`src/rtl/codes_rr_arb4.sv`:
```
// 4-requester round-robin arbiter with a bounded hold time and registered one-hot/encoded grant.
// Optional build macro CODES_ARB_LOCK_EN adds a lock input that suppresses forced release.
module codes_rr_arb4 #(
    parameter int MAX_HOLD = 8
) (
    input  logic       clk,
    input  logic       reset,
    input  logic [3:0] req,
`ifdef CODES_ARB_LOCK_EN
    input  logic       lock,
`endif
    output logic [3:0] grant,
    output logic [1:0] grant_idx,
    output logic       grant_val
);

    typedef enum logic {
        ST_IDLE  = 1'b0,
        ST_GRANT = 1'b1
    } state_t;

    localparam bit         HOLD_EN   = (MAX_HOLD != 0);
    localparam logic [7:0] HOLD_LAST = (MAX_HOLD == 0) ? 8'd0 : 8'(MAX_HOLD - 1);

    state_t     r_state;
    logic [1:0] r_h;
    logic [1:0] r_ptr;
    logic [7:0] r_cnt;
    logic [3:0] r_grant;
    logic [1:0] r_grant_idx;
    logic       r_grant_val;

    state_t     w_state_nxt;
    logic [1:0] w_h_nxt;
    logic [1:0] w_ptr_nxt;
    logic [7:0] w_cnt_nxt;
    logic [3:0] w_others;
    logic [2:0] w_pick_idle;
    logic [2:0] w_pick_rel;
    logic       w_lock;
    logic       w_forced;
    logic       w_release;

    // Returns {found, index} of the first set bit scanning circularly from start.
    function automatic logic [2:0] f_pick(input logic [3:0] r, input logic [1:0] start);
        logic [2:0] res;
        logic [1:0] k;
        res = 3'b000;
        for (int i = 0; i < 4; i++) begin
            k = start + 2'(i);
            if (!res[2] && r[k]) begin
                res = {1'b1, k};
            end
        end
        return res;
    endfunction

`ifdef CODES_ARB_LOCK_EN
    assign w_lock = lock;
`else
    assign w_lock = 1'b0;
`endif

    assign w_others    = req & ~(4'b0001 << r_h);
    assign w_pick_idle = f_pick(req, r_ptr);
    assign w_pick_rel  = f_pick(w_others, r_h + 2'd1);
    assign w_forced    = HOLD_EN && (r_cnt == HOLD_LAST) && (w_others != 4'b0000) && !w_lock;
    assign w_release   = !req[r_h] || w_forced;

    always_comb begin
        w_state_nxt = r_state;
        w_h_nxt     = r_h;
        w_ptr_nxt   = r_ptr;
        w_cnt_nxt   = r_cnt;
        case (r_state)
            ST_IDLE: begin
                if (req != 4'b0000) begin
                    w_state_nxt = ST_GRANT;
                    w_h_nxt     = w_pick_idle[1:0];
                    w_cnt_nxt   = 8'd0;
                end
            end
            ST_GRANT: begin
                if (w_release) begin
                    // Hand off in the same edge when someone else is waiting.
                    w_ptr_nxt = r_h + 2'd1;
                    w_cnt_nxt = 8'd0;
                    if (w_pick_rel[2]) begin
                        w_h_nxt = w_pick_rel[1:0];
                    end else begin
                        w_state_nxt = ST_IDLE;
                    end
                end else if (w_lock) begin
                    w_cnt_nxt = r_cnt;
                end else if (HOLD_EN && (w_others == 4'b0000)) begin
                    // Uncontested holder parks at the preemption threshold.
                    w_cnt_nxt = (r_cnt >= HOLD_LAST) ? HOLD_LAST : r_cnt + 8'd1;
                end else begin
                    w_cnt_nxt = (r_cnt == 8'hFF) ? r_cnt : r_cnt + 8'd1;
                end
            end
            default: begin
                w_state_nxt = ST_IDLE;
            end
        endcase
    end

    always_ff @(posedge clk or negedge reset) begin
        if (!reset) begin
            r_state     <= ST_IDLE;
            r_h         <= 2'd0;
            r_ptr       <= 2'd0;
            r_cnt       <= 8'd0;
            r_grant     <= 4'b0000;
            r_grant_idx <= 2'd0;
            r_grant_val <= 1'b0;
        end else begin
            r_state <= w_state_nxt;
            r_h     <= w_h_nxt;
            r_ptr   <= w_ptr_nxt;
            r_cnt   <= w_cnt_nxt;
            if (w_state_nxt == ST_GRANT) begin
                r_grant     <= 4'b0001 << w_h_nxt;
                r_grant_idx <= w_h_nxt;
                r_grant_val <= 1'b1;
            end else begin
                r_grant     <= 4'b0000;
                r_grant_idx <= 2'd0;
                r_grant_val <= 1'b0;
            end
        end
    end

    assign grant     = r_grant;
    assign grant_idx = r_grant_idx;
    assign grant_val = r_grant_val;

endmodule
```
`config.mk`:
```
export PLATFORM = asap7
export DESIGN_NAME = codes_rr_arb4
export DESIGN_NICKNAME = d
export VERILOG_FILES = /design/src/rtl/codes_rr_arb4.sv
export SDC_FILE = /design/constraint.sdc
export NUM_CORES = 1
export LEC_CHECK = 0
export BUFFER_PORTS_ARGS = -buffer_cell BUFx4_ASAP7_75t_R
export CELL_PAD_IN_SITES_DETAIL_PLACEMENT = 1
export CELL_PAD_IN_SITES_GLOBAL_PLACEMENT = 1
export CORE_AREA = 0.8 0.8 8.6 8
export CORNER = TC
export DETAILED_ROUTE_END_ITERATION = 7
export DIE_AREA = 0 0 9.4 8.8
export PLACE_DENSITY_LB_ADDON = 0.1
export SLEW_MARGIN = 20
export SYNTH_ARGS = -nofsm -noshare
export SYNTH_HDL_FRONTEND = slang
export SYNTH_SLANG_ARGS = --single-unit
```
`constraint.sdc`:
```
# times in ps, capacitances in fF
create_clock -name clk -period 385 [get_ports clk]
set_input_delay 57.75 -clock clk [delete_from_list [all_inputs] [get_ports clk]]
set_output_delay 57.75 -clock clk [all_outputs]
set_load 1 [all_outputs]
```
==> results.toml, run 1 <==
[synthesis]
syn_area_per_cell_um2 = 0.127
synth.distinct_cells = 34
synth_cells = 166
synthFlopType = "DFFASRHQNx1"
synth_adder_area_share_pct = 0
async_flop_share_pct = 100
synth_largest_area_cell = "DFFASRHQNx1"
synth_comb_area_leader = "simple AND/OR/NAND/NOR gates"
synthTopCellsByArea = "DFFASRHQNx1 34%, OR3x1 6.2%, NAND2x1 5.8%"
yosysTopAreaCellShare_pct = 34.3
synthXorXnorAreaFrac_pct = 0.763
synthSimpleGateAreaFrac_pct = 29.9
syn_area_um2 = 21.0
synth_compound_area_share_pct = 23.3
seq_area_frac_synth_pct = 34.3
ys_ff_latch = 19
yosys_warnings = 1

[worst_setup_path]
path_class = "reg2reg"
crit_top_cell = "NAND2x1"
cp-start-kind = "flop"
crit_path_cell_trace = "BUFx3 -> NAND2x1 -> OAI21x1 -> OA21x2 -> NAND2x1 -> OA31x2 -> AND5x1 -> OR3x1"
cp_max_fo = 10
crit_slowest_cell = "DFFASRHQNx1"
max_stage_delay_ps = 81
cp-end-kind = "flop"
required_ps = 416
crit_arrival_ps = 380

[detailed_routing]
drc = 0
drt_iter0_markers = 11
post_drt_wl_per_cell_um = 1.64
ant_nets = 0
drt_wl_total_um = 403
first_pass_iters = 2
via_count = 1509
routed_via_density = 6.16

[finish]
drive_above_1_share_pct = 29.0
multiInputGateArea_um2 = 11.3
final_common_cell = "INVx1"
seqCellArea_um2 = 7.20
final_area_um2 = 24.0
finalNonFillerCells = 245
fill_cells = 377
mostFrequentLayoutCells = "26 x INVx1, 19 x DFFASRHQNx1, 19 x TIEHIx1"
num_antenna_cells = 0
finalCoreUtilization_pct = 43.9
syn2layout_area_growth_pct = 14.2
nNetsFinal = 200

[clocking]
htreeDepth = 1
cts-hold-fix-buffers = 0
clk_pin_slew_ps = 32
cts-root-buf = "BUFx2"
cts.sinks = 19
postCtsSetupBuffers = 0
cts.path.max_buffers = 2
clk_latency_ps = 46
postCtsResizedCells = 0
cts-buffers-inserted = 3
cts_tree = "built"

[sta]
hold_violations = 0
finalClockSkew_ps = 4.47
rsz0062_at_grt = "no"
tightest_slew_ps = 73.3
period_share_pct = 90.7
drv_slew = 0
finalSetupViolCount = 0
fin_crit_ps = 349
whs_ps = 10.9
slew_headroom_pct = 77.1
fmax_ghz = 2.86
tns_ps = 0

[placed_design]
dp_hpwl_um = 321
port_buffers = 12
postPlaceCellArea_um2 = 23.7
gp_congestion = 0.525
dp_cells = 241

[power_and_ir_drop]
power_density_nw_per_um2 = 13000
vdd_drop_max_mv = 2.50
p_leak_nw = 16.4

[floorplanning]
dieArea_um2 = 82.7
die-height_um = 8.80
core_um2 = 54.6
initial_core_util_pct = 38.5
die_w_um = 9.40
rows = 26
io_pins = 13

[outcome]
status = "complete, no violations"

[flow_run]
maxCapViolations = 0

[global_routing]
grt_max_degree = 20
grt_first_pass_wirelength_um = 691
grt_util_all_layers_pct = 6.53
overflow = 0
grt_pass1_vias = 1460

[worst_hold_path]
hp-class = "in2async"
-- worst max-delay path, delay by kind of cell (launching register included) --
family,cells,cell delay [ps]
and+or+nand+nor,4,110
AOI/OAI and AO/OA,3,101
DFF,1,81
buffers and inverters,1,39
-- power breakdown --
| group | leakage, nW | internal (W) | switching [W] |
|---|---|---|---|
| clock | 0.273 | 0.0000106 | 0.0000178 |
| combinational | 13.1 | 0.0000987 | 0.0000909 |
| sequential | 3.08 | 0.0000747 | 0.0000182 |
-- cell usage after synthesis (all sizes together) (2+ instances only) --
| master | instances |
|---|---|
| AO31 | 2 |
| AND2 | 9 |
| AND4 | 3 |
| BUF | 12 |
| OR2 | 5 |
| NOR2 | 7 |
| AO22 | 2 |
| NAND2 | 14 |
| DFFASRHQN | 19 |
| INV | 26 |
| AND3 | 5 |
| OAI21 | 5 |
| OA211 | 8 |
| OA21 | 7 |
| OR3 | 15 |
| OR4 | 4 |
| AO21 | 9 |
| AND5 | 3 |
-- cell type report --
cell class              instances  share of cell area [%]
multi-input cells             108                    47.3
flip-flops and latches         19                    30.0
repair buffers                 17                    6.93
well taps                      52                    6.32
inverters                      26                    4.74
tie cells                      19                    3.47
clock buffers                   4                    1.22
-- cell families (layout without fill, tap and decap cells) --
family,Yosys count,count (layout)
buf+inv,38,47
other cells,1,19
xor+xnor,1,1
simple gates,67,67
compound gates,40,40
flops,19,19
-- final timing paths --
path,cells after the start,start,to,slack (ps)
max,8,r_h[0],r_cnt[5],36
min,1,reset,grant[2],11
max reg2reg,8,r_h[0],r_cnt[5],36
min reg2reg,1,r_cnt[7],r_cnt[7],63
max in group asynchronous,1,reset,r_cnt[4],355
min in group clk,1,r_cnt[7],r_cnt[7],63
-- registers in the layout, indices dropped and copies added, names as in the netlist --
name       cells
grant          4
grant_idx      2
grant_val      1
r_cnt          8
r_h            2
r_ptr          2
-- through the flow --
step	setup slack, ps	total power [W]
2_1_floorplan	56.1	0.000257
3_3_place_gp	43.9	0.000281
3_5_place_dp	43.7	0.000285
4_1_cts	36.8	0.000313
5_1_grt	22.7	0.000328
6_report	35.7	0.000311
-- layer usage --
layer  routed length (µm)  global-route usage (%)  up-vias  share of wire [%]
M1                      -                       -      602                  -
M2                    172                    15.3      852                 43
M3                    204                    13.1       49                 51
M4                     21                    1.70        6                5.2
M5                      5                    1.56        0                1.2
M6                      0                       0        0                  0
M7                      0                       0        -                  0
(Power assumes the default switching activity.)
==> run 2: changes to the inputs <==
--- a/config.mk
+++ b/config.mk
@@ -8,10 +8,10 @@
 export BUFFER_PORTS_ARGS = -buffer_cell BUFx4_ASAP7_75t_R
 export CELL_PAD_IN_SITES_DETAIL_PLACEMENT = 1
 export CELL_PAD_IN_SITES_GLOBAL_PLACEMENT = 1
-export CORE_AREA = 0.8 0.8 8.6 8
+export CORE_AREA = 0.8 0.8 8.2 8.4
 export CORNER = TC
 export DETAILED_ROUTE_END_ITERATION = 7
-export DIE_AREA = 0 0 9.4 8.8
+export DIE_AREA = 0 0 9 9.2
 export PLACE_DENSITY_LB_ADDON = 0.1
 export SLEW_MARGIN = 20
 export SYNTH_ARGS = -nofsm -noshare
==> results.toml, run 2 (synthesized netlist as in run 1, its figures left out) <==
[sta]
finalSetupViolCount = 0
period_share_pct = 89.3
drv_slew = 0
tightest_slew_ps = 73.5
fmax_ghz = 2.91
finalClockSkew_ps = 5.20
hold_violations = 0
tns_ps = 0
slew_headroom_pct = 77.0
rsz0062_at_grt = "no"
fin_crit_ps = 344
whs_ps = 8.56

[global_routing]
overflow = 0
grt_util_all_layers_pct = 6.06
grt_first_pass_wirelength_um = 648
grt_pass1_vias = 1446
grt_max_degree = 20

[power_and_ir_drop]
vdd_drop_max_mv = 2.30
p_leak_nw = 16.4
finalPower_w = 0.000309
power_density_nw_per_um2 = 12800

[finish]
mostFrequentLayoutCells = "26 x INVx1, 19 x DFFASRHQNx1, 19 x TIEHIx1"
final_common_cell = "INVx1"
fill_cells = 391
largest_reg_flops = 8
finalNonFillerCells = 249
multiInputGateArea_um2 = 11.3
drive_above_1_share_pct = 29.0
num_antenna_cells = 0
syn2layout_area_growth_pct = 14.7
nNetsFinal = 200
seqCellArea_um2 = 7.20
largest_register = "r_cnt"

[placed_design]
gp_congestion = 0.512
port_buffers = 12
dp_cells = 245
dp_hpwl_um = 303

[detailed_routing]
drt_iter0_markers = 28
drc = 0
ant_nets = 0
drt_wl_total_um = 374
drt-m2-wl_um = 165
post_drt_wl_per_cell_um = 1.50
first_pass_iters = 3
m4WireLength_um = 15
routed-wl-m3_um = 186
routed_via_density = 5.87
via_count = 1462

[clocking]
clk_pin_slew_ps = 35
cts-buffers-inserted = 3
postCtsResizedCells = 0
postCtsSetupBuffers = 0
cts.path.max_buffers = 2
cts.sinks = 19
htreeDepth = 1
cts-root-buf = "BUFx2"
cts-hold-fix-buffers = 0
cts_tree = "built"
clk_latency_ps = 47

[worst_setup_path]
r2r_cells = 8
timing.rr.end = "r_cnt[5]"
max_stage_delay_ps = 81
cp-end-kind = "flop"
crit_slowest_cell = "DFFASRHQNx1"
required_ps = 417
rr_startpoint = "r_h[0]"
crit_arrival_ps = 376
crit_path_cell_trace = "BUFx3 -> NAND2x1 -> OAI21x1 -> OA21x2 -> NAND2x1 -> OA31x2 -> AND5x1 -> OR3x1"
cp-start-kind = "flop"
crit_top_cell = "NAND2x1"
regToRegSetupSlack_ps = 41
path_class = "reg2reg"
cp_max_fo = 10

[floorplanning]
rows = 28
initial_core_util_pct = 37.8
die-height_um = 9.20
io_pins = 13
core_um2 = 55.5
die_w_um = 9
dieArea_um2 = 82.8

[outcome]
status = "complete, no violations"

[worst_hold_path]
hp-class = "in2async"

[flow_run]
maxCapViolations = 0
run 2: cell counts in the layout (fill, tap and decap cells not counted):
No cell type changed its count.
run 2: final cells by class:
class,instances,area share [%]
flip-flops and latches,19,29.9
inverters,26,4.72
well taps,56,6.78
clock buffers,4,1.21
repair buffers,17,6.90
tie cells,19,3.45
multi-input cells,108,47.1
run 2: critical path, delay by kind of cell, from the launching register on:
| family | cells | cell delay [ps] |
|---|---|---|
| flops | 1 | 81 |
| buf+inv | 1 | 38 |
| simple gates | 4 | 108 |
| compound gates | 3 | 100 |
run 2: worst max path at each step:
stage               slack [ps]  depth (start not counted)        to  startpoint
finish                      41                          8  r_cnt[5]      r_h[0]
global placement            45                          8  r_cnt[5]      r_h[0]
global route                29                          8  r_cnt[5]      r_h[0]
floorplan                   56                         10  r_cnt[5]      r_h[0]
detailed placement          44                          7  r_cnt[5]      req[3]
CTS                         40                          8  r_cnt[5]      r_h[0]
run 2: report_power, final:
group	internal (W)	switching (W)	total, W	leakage [nW]
clock network	0.0000106	0.0000180	0.0000286	0.273
logic	0.0000987	0.0000891	0.000188	13.1
registers	0.0000747	0.0000181	0.0000928	3.08
run 2: per-stage QoR:
| step | area [µm²] | utilization, % | setup WS [ps] |
|---|---|---|---|
| detailed placement | 23.8 | 42.9 | 44.4 |
| floorplan | 21.8 | - | 56.1 |
| finish | 24.1 | 43.4 | 41.3 |
| global placement | 23.8 | 42.9 | 45.3 |
| CTS | 24.1 | 43.4 | 40.3 |
| global route | 24.1 | 43.4 | 29.4 |
run 2: routing by layer:
layer	track usage, %	share of wire (%)
M7	0	0
M6	0	0
M5	1.57	1.9
M4	1.74	4.0
M3	12.1	50
M2	14.1	44
==> run 3: changes to the inputs <==
--- a/config.mk
+++ b/config.mk
@@ -8,10 +8,10 @@
 export BUFFER_PORTS_ARGS = -buffer_cell BUFx4_ASAP7_75t_R
 export CELL_PAD_IN_SITES_DETAIL_PLACEMENT = 1
 export CELL_PAD_IN_SITES_GLOBAL_PLACEMENT = 1
-export CORE_AREA = 0.8 0.8 8.2 8.4
+export CORE_AREA = 0.8 0.8 7.4 7.6
 export CORNER = TC
 export DETAILED_ROUTE_END_ITERATION = 7
-export DIE_AREA = 0 0 9 9.2
+export DIE_AREA = 0 0 8.2 8.4
 export PLACE_DENSITY_LB_ADDON = 0.1
 export SLEW_MARGIN = 20
 export SYNTH_ARGS = -nofsm -noshare
==> constraint.sdc (replaced) <==
# times in ps, capacitances in fF
create_clock -name clk -period 410 [get_ports clk]
set_input_delay 61.5 -clock clk [delete_from_list [all_inputs] [get_ports clk]]
set_output_delay 61.5 -clock clk [all_outputs]
set_load 1 [all_outputs]
==> results.toml, run 3 (synthesized netlist as in run 1, its figures left out) <==
[outcome]
status = "complete, no violations"

[sta]
rsz0062_at_grt = "no"
period_share_pct = 90.3
hold_violations = 0
slew_headroom_pct = 74.2
fin_crit_ps = 370
fmax_ghz = 2.70
drv_slew = 0
tightest_slew_ps = 82.7
finalSetupViolCount = 0
tns_ps = 0
finalClockSkew_ps = 4.31

[worst_setup_path]
cp_max_fo = 11
required_ps = 441
crit_arrival_ps = 402
path_class = "reg2reg"
cp-end-kind = "flop"
cp-start-kind = "flop"

[detailed_routing]
drt_wl_total_um = 388
drc = 0
via_count = 1515
post_drt_wl_per_cell_um = 1.62
ant_nets = 0
first_pass_iters = 3
routed_via_density = 6.34
drt_iter0_markers = 21

[worst_hold_path]
hp-class = "in2async"

[finish]
final_common_cell = "INVx1"
largest_reg_flops = 8
syn2layout_area_growth_pct = 12.8
largest_register = "r_cnt"
nNetsFinal = 196
mostFrequentLayoutCells = "26 x INVx1, 19 x DFFASRHQNx1, 19 x TIEHIx1"
finalNonFillerCells = 239
fill_cells = 328
num_antenna_cells = 0
drive_above_1_share_pct = 27.5

[global_routing]
grt_first_pass_wirelength_um = 650
grt_util_all_layers_pct = 7.47
grt_pass1_vias = 1383
use_m2_pct = 17.9
use_m3_pct = 14.7
overflow = 0
top_usage_layer = "M2"
globalRoutem4Util_pct = 2.29
grt_max_degree = 20

[clocking]
postCtsResizedCells = 0
clk_pin_slew_ps = 34
cts-buffers-inserted = 3
cts-hold-fix-buffers = 0
postCtsSetupBuffers = 0
cts_tree = "built"
cts.sinks = 19
clk_latency_ps = 47
cts.path.max_buffers = 2
cts-root-buf = "BUFx2"
htreeDepth = 1

[placed_design]
gp_congestion = 0.521
dp_hpwl_um = 304
port_buffers = 12
dp_cells = 235

[flow_run]
maxCapViolations = 0

[power_and_ir_drop]
p_leak_nw = 16.1
vdd_drop_max_mv = 2.49
power_density_nw_per_um2 = 12300

[floorplanning]
die_w_um = 8.20
die-height_um = 8.40
initial_core_util_pct = 47.2
core_um2 = 44.5
io_pins = 13
rows = 25
dieArea_um2 = 68.9
run 3: changes by cell type in the layout (fill, tap and decap cells not counted):
cell	before	now
BUFx2	4	3
BUFx10	0	1
BUFx3	5	1
run 3: worst paths after layout:
kind | start | depth (start not counted) | endpoint | slack [ps]
worst max-delay path | r_h[1] | 7 | r_cnt[5] | 40
worst min-delay path | reset | 1 | r_cnt[0] | 14
worst max register to register | r_h[1] | 7 | r_cnt[5] | 40
worst min register to register | r_cnt[7] | 1 | r_cnt[7] | 64
max in group asynchronous | reset | 1 | r_h[1] | 378
min in group clk | r_cnt[7] | 1 | r_cnt[7] | 64
run 3: worst max-delay path: stages (launching register included):
cell and delay (ps):
DFFASRHQNx1 96, OR2x2 41, OR4x1 18, OA21x2 30
AO21x1 43, OA31x2 59, AND5x1 46, OR3x1 18
run 3: routing by layer:
metal	wire, µm	part of all wire [%]	vias to the layer above
M4	30	7.7	8
M3	188	48	65
M5	3	0.77	0
M2	165	43	848
M1	-	-	594
M7	0	0	-
M6	0	0	0
run 3: where the power goes:
| part | leakage, nW | internal (W) | switching, W |
|---|---|---|---|
| combinational | 12.5 | 0.0000869 | 0.0000762 |
| sequential | 3.08 | 0.0000701 | 0.0000235 |
| clock | 0.512 | 0.0000178 | 0.0000172 |
run 3: per-stage QoR:
step / hold slack, ps / total power [W] / util (%) / instance area [µm²] / setup slack [ps]
2_1_floorplan: 40.3 / 0.000242 / - / 21.8 / 81.1
3_3_place_gp: 64.4 / 0.000256 / 52.4 / 23.3 / 53.8
3_5_place_dp: 66.0 / 0.000259 / 52.4 / 23.3 / 46.0
4_1_cts: 13.9 / 0.000294 / 53.3 / 23.7 / 41.2
5_1_grt: 11.9 / 0.000307 / 53.3 / 23.7 / 30.0
6_report: 14.5 / 0.000292 / 53.3 / 23.7 / 39.6
run 3: area by class of cell:
class / count / area (µm²) / share of cell area (%)
Inverter: 26 / 1.14 / 4.80
Clock buffer: 4 / 0.423 / 1.78
Multi-Input combinational cell: 108 / 11.3 / 47.8
Sequential cell: 19 / 7.20 / 30.4
Timing Repair Buffer: 13 / 1.31 / 5.54
Tap cell: 50 / 1.46 / 6.15
Tie cell: 19 / 0.831 / 3.51
